==> config.mk <==
export PLATFORM = ihp-sg13g2
export DESIGN_NAME = hazard_stall_ctrl_flat
export DESIGN_NICKNAME = d
export VERILOG_FILES = /design/src/rtl/hazard_stall_ctrl_if.sv /design/src/rtl/hazard_stall_ctrl.sv /design/src/flat_wrapper.sv
export SDC_FILE = /design/constraint.sdc
export NUM_CORES = 1
export LEC_CHECK = 0
export BUFFER_PORTS_ARGS = -buffer_cell sg13g2_buf_4
export CELL_PAD_IN_SITES_DETAIL_PLACEMENT = 2
export CELL_PAD_IN_SITES_GLOBAL_PLACEMENT = 2
export CORE_ASPECT_RATIO = 1.25
export CORE_MARGIN = 20
export CORE_UTILIZATION = 12
export DETAILED_ROUTE_END_ITERATION = 7
export PLACE_DENSITY_LB_ADDON = 0.05
export SLEW_MARGIN = 15
export SYNTH_ARGS = -nofsm -noshare
export SYNTH_HDL_FRONTEND = slang
export SYNTH_SLANG_ARGS = --single-unit
==> constraint.sdc <==
create_clock -name clk -period 0.8 [get_ports clk]
set_clock_uncertainty 0.1 [all_clocks]
set_input_delay 0.04 -clock clk [delete_from_list [all_inputs] [get_ports clk]]
set_output_delay 0.04 -clock clk [all_outputs]
set_load 0.01 [all_outputs]
==> src/rtl/hazard_stall_ctrl_if.sv <==
// Handshake bundle between the ID-stage hazard unit and the pipeline.
// master = pipeline side driving hazard inputs, slave = hazard unit.
interface hazard_stall_ctrl_if #(
    parameter int REG_ADDR_W = 5,
    parameter int CNT_W      = 32
);
    logic                  Branch;
    logic                  Comparator_result;
    logic                  ID_EX_MemRead;
    logic                  ID_EX_RegWrite;
    logic [REG_ADDR_W-1:0] ID_EX_Write_Reg;
    logic                  EX_MEM_MemRead;
    logic                  EX_MEM_MemWrite;
    logic [REG_ADDR_W-1:0] EX_MEM_RegisterRt;
    logic [REG_ADDR_W-1:0] IF_ID_RegisterRs;
    logic [REG_ADDR_W-1:0] IF_ID_RegisterRt;
    logic                  IF_ID_UsesRt;

    logic                  pc_freeze;
    logic                  IF_ID_freeze;
    logic                  control_flush;
    logic                  ID_EX_freeze;
    logic                  EX_MEM_freeze;
    logic                  MEM_WB_bubble;
    logic                  take_branch;
    logic                  IF_ID_flush;
    logic                  mem_busy;
    logic [CNT_W-1:0]      stall_cycles;
    logic [CNT_W-1:0]      flush_count;

    modport master (
        output Branch, Comparator_result,
        output ID_EX_MemRead, ID_EX_RegWrite, ID_EX_Write_Reg,
        output EX_MEM_MemRead, EX_MEM_MemWrite, EX_MEM_RegisterRt,
        output IF_ID_RegisterRs, IF_ID_RegisterRt, IF_ID_UsesRt,
        input  pc_freeze, IF_ID_freeze, control_flush,
        input  ID_EX_freeze, EX_MEM_freeze, MEM_WB_bubble,
        input  take_branch, IF_ID_flush, mem_busy,
        input  stall_cycles, flush_count
    );

    modport slave (
        input  Branch, Comparator_result,
        input  ID_EX_MemRead, ID_EX_RegWrite, ID_EX_Write_Reg,
        input  EX_MEM_MemRead, EX_MEM_MemWrite, EX_MEM_RegisterRt,
        input  IF_ID_RegisterRs, IF_ID_RegisterRt, IF_ID_UsesRt,
        output pc_freeze, IF_ID_freeze, control_flush,
        output ID_EX_freeze, EX_MEM_freeze, MEM_WB_bubble,
        output take_branch, IF_ID_flush, mem_busy,
        output stall_cycles, flush_count
    );
endinterface

==> src/rtl/hazard_stall_ctrl.sv <==
// ID-stage hazard/stall controller: data hazards plus memory-latency freeze.
// Optional performance counters enabled by defining HAZ_PERF_CNT_EN.
module hazard_stall_ctrl #(
    parameter int REG_ADDR_W = 5,
    parameter int MEM_LAT    = 1,
    parameter int CNT_W      = 32
) (
    input logic               clk,
    input logic               rst_n,
    hazard_stall_ctrl_if.slave hz
);
    localparam int CW = $clog2(MEM_LAT) + 1;
    localparam logic [CW-1:0] RELOAD = CW'((MEM_LAT > 1) ? MEM_LAT - 2 : 0);
    localparam logic LAT_GT1 = (MEM_LAT > 1);

    typedef enum logic {IDLE, WAIT} state_e;

    state_e        state_q, state_d;
    logic [CW-1:0] cnt_q, cnt_d;

    logic mem_stall;
    logic data_stall;
    logic acc;
    logic lu, br_alu, br_ld;
    logic m_idex, m_exmem;

    logic pc_freeze, if_id_freeze, control_flush;
    logic id_ex_freeze, ex_mem_freeze, mem_wb_bubble;
    logic take_branch, mem_busy;

    function automatic logic match(
        input logic [REG_ADDR_W-1:0] x,
        input logic [REG_ADDR_W-1:0] rs,
        input logic [REG_ADDR_W-1:0] rt,
        input logic                  uses_rt
    );
        return (x != '0) && ((x == rs) || (uses_rt && (x == rt)));
    endfunction

    always_comb begin
        m_idex  = match(hz.ID_EX_Write_Reg, hz.IF_ID_RegisterRs,
                        hz.IF_ID_RegisterRt, hz.IF_ID_UsesRt);
        m_exmem = match(hz.EX_MEM_RegisterRt, hz.IF_ID_RegisterRs,
                        hz.IF_ID_RegisterRt, hz.IF_ID_UsesRt);
        lu      = hz.ID_EX_MemRead && m_idex;
        br_alu  = hz.Branch && hz.ID_EX_RegWrite
                  && !hz.ID_EX_MemRead && m_idex;
        br_ld   = hz.Branch && hz.EX_MEM_MemRead && m_exmem;
        data_stall = lu || br_alu || br_ld;
        acc     = hz.EX_MEM_MemRead || hz.EX_MEM_MemWrite;
    end

    always_ff @(posedge clk or negedge rst_n) begin
        if (!rst_n) begin
            state_q <= IDLE;
            cnt_q   <= '0;
        end else begin
            state_q <= state_d;
            cnt_q   <= cnt_d;
        end
    end

    // The access cycle itself stalls from IDLE; WAIT covers the remainder.
    always_comb begin
        state_d   = state_q;
        cnt_d     = cnt_q;
        mem_stall = 1'b0;
        unique case (state_q)
            IDLE: begin
                if (acc && LAT_GT1) begin
                    mem_stall = 1'b1;
                    state_d   = WAIT;
                    cnt_d     = RELOAD;
                end
            end
            WAIT: begin
                if (cnt_q != '0) begin
                    mem_stall = 1'b1;
                    cnt_d     = cnt_q - CW'(1);
                end else begin
                    state_d = IDLE;
                end
            end
            default: begin
                state_d = IDLE;
            end
        endcase
    end

    always_comb begin
        pc_freeze     = 1'b0;
        if_id_freeze  = 1'b0;
        control_flush = 1'b0;
        id_ex_freeze  = 1'b0;
        ex_mem_freeze = 1'b0;
        mem_wb_bubble = 1'b0;
        take_branch   = 1'b0;
        mem_busy      = 1'b0;
        if (rst_n) begin
            mem_busy = (state_q == WAIT);
            if (mem_stall) begin
                pc_freeze     = 1'b1;
                if_id_freeze  = 1'b1;
                id_ex_freeze  = 1'b1;
                ex_mem_freeze = 1'b1;
                mem_wb_bubble = 1'b1;
            end else if (data_stall) begin
                pc_freeze     = 1'b1;
                if_id_freeze  = 1'b1;
                control_flush = 1'b1;
            end else begin
                take_branch = hz.Branch && hz.Comparator_result;
            end
        end
    end

    assign hz.pc_freeze     = pc_freeze;
    assign hz.IF_ID_freeze  = if_id_freeze;
    assign hz.control_flush = control_flush;
    assign hz.ID_EX_freeze  = id_ex_freeze;
    assign hz.EX_MEM_freeze = ex_mem_freeze;
    assign hz.MEM_WB_bubble = mem_wb_bubble;
    assign hz.take_branch   = take_branch;
    assign hz.IF_ID_flush   = take_branch;
    assign hz.mem_busy      = mem_busy;

`ifdef HAZ_PERF_CNT_EN
    logic [CNT_W-1:0] stall_q, stall_d;
    logic [CNT_W-1:0] flush_q, flush_d;

    always_comb begin
        stall_d = stall_q + CNT_W'(pc_freeze);
        flush_d = flush_q + CNT_W'(take_branch);
    end

    always_ff @(posedge clk or negedge rst_n) begin
        if (!rst_n) begin
            stall_q <= '0;
            flush_q <= '0;
        end else begin
            stall_q <= stall_d;
            flush_q <= flush_d;
        end
    end

    assign hz.stall_cycles = stall_q;
    assign hz.flush_count  = flush_q;
`else
    assign hz.stall_cycles = {CNT_W{1'b0}};
    assign hz.flush_count  = {CNT_W{1'b0}};
`endif

endmodule

==> src/flat_wrapper.sv <==
// flat-port wrapper written by rule: the top's interface ports become plain ports
module hazard_stall_ctrl_flat 
#(
    parameter int REG_ADDR_W = 5,
    parameter int MEM_LAT    = 1,
    parameter int CNT_W      = 32
)
  (clk, rst_n, hz_Branch, hz_Comparator_result, hz_ID_EX_MemRead, hz_ID_EX_RegWrite, hz_ID_EX_Write_Reg, hz_EX_MEM_MemRead, hz_EX_MEM_MemWrite, hz_EX_MEM_RegisterRt, hz_IF_ID_RegisterRs, hz_IF_ID_RegisterRt, hz_IF_ID_UsesRt, hz_pc_freeze, hz_IF_ID_freeze, hz_control_flush, hz_ID_EX_freeze, hz_EX_MEM_freeze, hz_MEM_WB_bubble, hz_take_branch, hz_IF_ID_flush, hz_mem_busy, hz_stall_cycles, hz_flush_count);
  hazard_stall_ctrl_if #(.REG_ADDR_W(REG_ADDR_W), .CNT_W(CNT_W)) hz_i ();
  input logic clk;
  input logic rst_n;
  input wire logic [$bits(hz_i.Branch)-1:0] hz_Branch;
  input wire logic [$bits(hz_i.Comparator_result)-1:0] hz_Comparator_result;
  input wire logic [$bits(hz_i.ID_EX_MemRead)-1:0] hz_ID_EX_MemRead;
  input wire logic [$bits(hz_i.ID_EX_RegWrite)-1:0] hz_ID_EX_RegWrite;
  input wire logic [$bits(hz_i.ID_EX_Write_Reg)-1:0] hz_ID_EX_Write_Reg;
  input wire logic [$bits(hz_i.EX_MEM_MemRead)-1:0] hz_EX_MEM_MemRead;
  input wire logic [$bits(hz_i.EX_MEM_MemWrite)-1:0] hz_EX_MEM_MemWrite;
  input wire logic [$bits(hz_i.EX_MEM_RegisterRt)-1:0] hz_EX_MEM_RegisterRt;
  input wire logic [$bits(hz_i.IF_ID_RegisterRs)-1:0] hz_IF_ID_RegisterRs;
  input wire logic [$bits(hz_i.IF_ID_RegisterRt)-1:0] hz_IF_ID_RegisterRt;
  input wire logic [$bits(hz_i.IF_ID_UsesRt)-1:0] hz_IF_ID_UsesRt;
  output wire logic [$bits(hz_i.pc_freeze)-1:0] hz_pc_freeze;
  output wire logic [$bits(hz_i.IF_ID_freeze)-1:0] hz_IF_ID_freeze;
  output wire logic [$bits(hz_i.control_flush)-1:0] hz_control_flush;
  output wire logic [$bits(hz_i.ID_EX_freeze)-1:0] hz_ID_EX_freeze;
  output wire logic [$bits(hz_i.EX_MEM_freeze)-1:0] hz_EX_MEM_freeze;
  output wire logic [$bits(hz_i.MEM_WB_bubble)-1:0] hz_MEM_WB_bubble;
  output wire logic [$bits(hz_i.take_branch)-1:0] hz_take_branch;
  output wire logic [$bits(hz_i.IF_ID_flush)-1:0] hz_IF_ID_flush;
  output wire logic [$bits(hz_i.mem_busy)-1:0] hz_mem_busy;
  output wire logic [$bits(hz_i.stall_cycles)-1:0] hz_stall_cycles;
  output wire logic [$bits(hz_i.flush_count)-1:0] hz_flush_count;
  assign hz_i.Branch = hz_Branch;
  assign hz_i.Comparator_result = hz_Comparator_result;
  assign hz_i.ID_EX_MemRead = hz_ID_EX_MemRead;
  assign hz_i.ID_EX_RegWrite = hz_ID_EX_RegWrite;
  assign hz_i.ID_EX_Write_Reg = hz_ID_EX_Write_Reg;
  assign hz_i.EX_MEM_MemRead = hz_EX_MEM_MemRead;
  assign hz_i.EX_MEM_MemWrite = hz_EX_MEM_MemWrite;
  assign hz_i.EX_MEM_RegisterRt = hz_EX_MEM_RegisterRt;
  assign hz_i.IF_ID_RegisterRs = hz_IF_ID_RegisterRs;
  assign hz_i.IF_ID_RegisterRt = hz_IF_ID_RegisterRt;
  assign hz_i.IF_ID_UsesRt = hz_IF_ID_UsesRt;
  assign hz_pc_freeze = hz_i.pc_freeze;
  assign hz_IF_ID_freeze = hz_i.IF_ID_freeze;
  assign hz_control_flush = hz_i.control_flush;
  assign hz_ID_EX_freeze = hz_i.ID_EX_freeze;
  assign hz_EX_MEM_freeze = hz_i.EX_MEM_freeze;
  assign hz_MEM_WB_bubble = hz_i.MEM_WB_bubble;
  assign hz_take_branch = hz_i.take_branch;
  assign hz_IF_ID_flush = hz_i.IF_ID_flush;
  assign hz_mem_busy = hz_i.mem_busy;
  assign hz_stall_cycles = hz_i.stall_cycles;
  assign hz_flush_count = hz_i.flush_count;
  hazard_stall_ctrl #(.REG_ADDR_W(REG_ADDR_W), .MEM_LAT(MEM_LAT), .CNT_W(CNT_W)) u_core (.clk(clk), .rst_n(rst_n), .hz(hz_i));
endmodule
==> flow_metrics.tcl, run 1 <==
set metrics [dict create \
    status "finished with violations" \
    violations "setup timing" \
    switchingPower_mw 0.1573 \
    swShare 0.5057 \
    wl_metal2_um 2363 \
    grt_max_degree 4 \
    ys_seq_area_frac 0 \
    fin_total_pwr_mw 0.3110 \
    clock_buffers 0 \
    top_power_group "combinational logic" \
    seq_power_share 0 \
    rsz0062_at_grt "yes" \
    hold_depth 4 \
    final_util 0.2115 \
    crit_buf_inv 3 \
    die_x_um 122.7 \
    p_comb_frac 0.999 \
    relSlewSlack 0.9433 \
    leakage_nw 399.9 \
    placed_area_um2 1511 \
    synth_warnings 1 \
    grt_pass1_wl_um 6062 \
    via_count 517 \
    wirelength_um 4518 \
    fanout_violations 0 \
    route.metal4.wl_um 0 \
    crit_chain "buf_4 > buf_1 > xor2_1 > nor3_2 > o21ai_1 > and4_2 > buf_8" \
    die_h_um 143.4 \
    hold_class "input pin to output port" \
    worstSetupEndpointType "output port" \
    globalplace.congestion 0.5725 \
    critPathSlowestCell "and4_2" \
    finalCriticalPeriod_ns 0.9750 \
    rows 26 \
    synth_cells 114 \
    setup_slack_ns -0.1750 \
    port_buffers 32 \
    yosys-top-cells-area "buf_1 50%, xor2_1 17%, xnor2_1 11%" \
    cts_hold_buf 0 \
    cp-start-kind "input pin" \
    final_layout_size_suffix_gt1_frac 0.2617 \
    grt_pass1_vias 668 \
    peakVddDrop_v 0.001141 \
    worstSetupPathType "input pin to output port" \
    min_period_over_period 1.219 \
    path_max_fanout 2 \
    nets 180 \
    num_io_pins 102 \
    p_seq_mw 0 \
    drt_first_pass_iters 2 \
    numSequentialCells 0 \
    power_density_nw_per_um2 181.2 \
    finalMaxSlewViolations 0 \
    synth.distinct_cells 15 \
    vias_per_cell 3.470 \
    start_util 0.1266 \
    coreArea_um2 8114 \
    setup_violations 5 \
    avgSynthCellArea_um2 9.008 \
    n_antenna_cell 0 \
    final_cell_area_um2 1716 \
    hold_slack_ns 0.1927 \
    cp.required_ns 0.66 \
    max_slew.worst_pin.slew_ns 0.1422 \
    hold_viol 0 \
    comb-power_mw 0.311 \
    grt.total_usage 0.03316 \
    antenna_found_initial 0 \
    top_layer_used "Metal3" \
    tapCellCount 0 \
    final-seq-area_um2 0 \
    yosysMostFrequentCell "buf_1" \
    drt_iter0_drc 5 \
    synth_top_area_cell "buf_1" \
    maxCapViolCount 0 \
    pre_cts_ws_ns -0.2141 \
    die_area_um2 17600 \
    drc 0 \
    path_depth 7 \
    areaGrowthSynthToFinish_pct 67.14 \
    final.fill_count 644 \
    path_delay_family "simple AND/OR/NAND/NOR gates" \
    p_int_mw 0.1533 \
    synth_top_cells_by_count "71 x buf_1, 12 x xor2_1, 8 x xnor2_1, 4 x a21oi_1, 4 x nor4_1" \
    wl_metal3_um 2154 \
    arrival_ns 0.84 \
    synth_area_um2 1027 \
    dp_hpwl_um 4298 \
    grt-ovfl-total 0 \
    fmax_mhz 1026 \
    detail-route-antenna-nets 0 \
    wl_per_cell_um 30.32 \
    synth_top_area_share 0.5018 \
    slowest_delay_ns 0.23 \
]
cell type report:
class	instances	area, µm²	area share
timing repair buffer	39	671.3	0.3911
multi-input combinational	39	535.2	0.3118
tie	68	493.5	0.2875
inverter	3	16.33	0.009514
metal layers:
layer   global-route usage  vias up
Metal5                   0        -
Metal4                   0        0
Metal3             0.05638        0
Metal2             0.07956      224
Metal1                   -      293
power groups by stage:
stage | registers [mW] | clock network [mW] | logic, mW
after floorplan | 0 | 0 | 0.191
after global placement | 0 | 0 | 0.250
after detailed placement | 0 | 0 | 0.250
after CTS | 0 | 0 | 0.283
after global routing | 0 | 0 | 0.346
what timing repair did:
action | in CTS | in global routing
setup buffers | 1 | 0
setup endpoints to repair | 5 | 5
cloned | 0 | 0
pin swaps | 10 | 5
gates resized for setup | 14 | 4
logic make-up after synthesis:
logic type	Yosys count	synth area share
buffers and inverters	74	0.5177
XOR/XNOR	20	0.2827
AND/OR/NAND/NOR	13	0.1396
AO/OA/AOI/OAI	6	0.05300
other	1	0.007067
path summary, 6_finish.rpt:
kind | startpoint | end
max | hz_EX_MEM_RegisterRt[3] | hz_IF_ID_flush
min | rst_n | hz_pc_freeze
placed cells by master (no fill, tap or decap), drive strengths merged:
| cell type | count |
|---|---|
| a21oi | 4 |
| and2 | 1 |
| and3 | 2 |
| and4 | 1 |
| buf | 39 |
| inv | 3 |
| nand2 | 1 |
| nand3 | 2 |
| nor3 | 2 |
| nor4 | 4 |
| o21ai | 2 |
| tielo | 68 |
| xnor2 | 8 |
| xor2 | 12 |
per-stage QoR:
| step | TNS [ns] | std cells |
|---|---|---|
| 4_1_cts | -0.9731 | 149 |
| 5_1_grt | -1.159 | 149 |
| 3_3_place_gp | -1.064 | 148 |
| 3_5_place_dp | -1.058 | 148 |
| 6_report | -0.8655 | 149 |
| 2_1_floorplan | -0.1018 | 181 |
(Power assumes the default switching activity.)
==> inputs of run 2 (changes only) <==
Settings changed: CORE_UTILIZATION 12 to 13.
Clock period 0.8 ns to 0.9 ns, I/O delays scaled along.
==> run 2 against run 1 <==
  * The flow still finishes with violations (setup timing)
  * Combinational power shrank 14%
  * Via count grew 1.2%
  * Die area shrank 5.4%
  * Sequential share of layout area is the same
==> flow_metrics.tcl, run 2 (synthesis gave the netlist of run 1 again) <==
set metrics [dict create \
    die_h_um 139.4 \
    clock_buffers 0 \
    crit_buf_inv 3 \
    antenna_found_initial 0 \
    cts_hold_buf 0 \
    leakage_nw 359.6 \
    via_count 523 \
    hold_viol 0 \
    p_int_mw 0.1269 \
    port_buffers 32 \
    nets 184 \
    rows 25 \
    hold_class "input pin to output port" \
    final_cells 153 \
    start_util 0.1372 \
    detail-route-antenna-nets 0 \
    final_util 0.2242 \
    final.fill_count 593 \
    route.metal4.wl_um 0 \
    pre_cts_ws_ns -0.2114 \
    grt_pass1_vias 618 \
    maxCapViolCount 0 \
    die_area_um2 16650 \
    wl_metal3_um 1804 \
    finalCriticalPeriod_ns 1.026 \
    numSequentialCells 0 \
    multi_input_area_um2 517.1 \
    switchingPower_mw 0.1415 \
    power_density_nw_per_um2 160.2 \
    drt_first_pass_iters 3 \
    tapCellCount 0 \
    relSlewSlack 0.9364 \
    worstSetupEndpointType "output port" \
    setup_violations 5 \
    min_period_over_period 1.140 \
    fmax_mhz 975.1 \
    grt_max_degree 4 \
    cp_common_cell "buf_4" \
    swShare 0.5265 \
    critPathSlowestCell "nor4_2" \
    slowest_delay_ns 0.14 \
    top_power_group "combinational logic" \
    path_depth 8 \
    layout_common_cells "68 x tielo, 25 x buf_4, 12 x xor2_1" \
    max_slew.worst_pin.slew_ns 0.1594 \
    hold_depth 4 \
    cp-start-kind "input pin" \
    crit_start "hz_IF_ID_RegisterRt[2]" \
    finalMaxSlewViolations 0 \
    seq_power_share 0 \
    grt-ovfl-total 0 \
    num_io_pins 102 \
    dp_cells 151 \
    p_comb_frac 0.999 \
    crit_path_end "hz_control_flush" \
    path_delay_family "simple AND/OR/NAND/NOR gates" \
    final_common_cell "tielo" \
    final_layout_size_suffix_gt1_frac 0.2418 \
    final-seq-area_um2 0 \
    wirelength_um 4592 \
    violations "setup timing" \
    rsz0062_at_grt "yes" \
    grt_pass1_wl_um 6055 \
    setup_slack_ns -0.1256 \
    drc 0 \
    p_seq_mw 0 \
    crit_chain "buf_4 > xor2_1 > nor4_2 > and3_1 > o21ai_1 > buf_1 > a21oi_2 > buf_4" \
    die_x_um 119.5 \
    vias_per_cell 3.418 \
    grt.total_usage 0.03567 \
    dp_hpwl_um 4466 \
    wl_metal2_um 2787 \
    path_max_fanout 3 \
    areaGrowthSynthToFinish_pct 63.43 \
    wl_per_cell_um 30.01 \
    cp.required_ns 0.75 \
    globalplace.congestion 0.5650 \
    peakVddDrop_v 0.0009746 \
    drt_iter0_drc 40 \
    status "finished with violations" \
    fanout_violations 0 \
    arrival_ns 0.88 \
    n_antenna_cell 0 \
    worstSetupPathType "input pin to output port" \
    coreArea_um2 7484 \
    comb-power_mw 0.268 \
]
-- run 2: per-stage QoR --
stage	TNS [ns]	hold WS, ns	area (µm²)	total power, mW
6_report	-0.5951	0.2031	1678	0.2688
5_1_grt	-0.9828	0.2229	1678	0.2953
3_5_place_dp	-1.013	0.2175	1528	0.2231
2_1_floorplan	0	0.06319	1513	0.1683
3_3_place_gp	-0.9140	0.2122	1528	0.2241
4_1_cts	-0.6739	0.2075	1637	0.2440
-- run 2: per-layer routing --
metal	share of wire	GRT usage	up-vias
Metal1	-	-	299
Metal2	0.61	0.1022	224
Metal3	0.39	0.04717	0
Metal4	0	0	0
Metal5	0	0	-
-- run 2: timing repair --
action / in CTS / in global routing
resized for setup: 10 / 3
setup buffers: 2 / 0
gates cloned: 0 / 0
pin swaps: 9 / 2
endpoints found under the setup margin: 5 / 5
-- run 2: worst min path at each step --
| stage | start | endpoint | slack, ns |
|---|---|---|---|
| 2_1_floorplan | rst_n | hz_IF_ID_freeze | 0.06 |
| 3_3_place_gp | rst_n | hz_control_flush | 0.21 |
| 3_5_place_dp | hz_Comparator_result | hz_take_branch | 0.22 |
| 4_1_cts | rst_n | hz_pc_freeze | 0.21 |
| 5_1_grt | rst_n | hz_IF_ID_freeze | 0.22 |
| 6_report | rst_n | hz_pc_freeze | 0.20 |
-- run 2: cell type report --
cell class / instances / share of cell area
inverter: 3 / 0.009730
multi-input combinational: 39 / 0.3081
tie: 68 / 0.2941
timing repair buffer: 43 / 0.3881
-- run 2: power groups by stage --
stage / combinational, mW / clock (mW) / sequential [mW]
global route: 0.295 / 0 / 0
CTS: 0.244 / 0 / 0
detailed placement: 0.223 / 0 / 0
global placement: 0.224 / 0 / 0
floorplan: 0.168 / 0 / 0
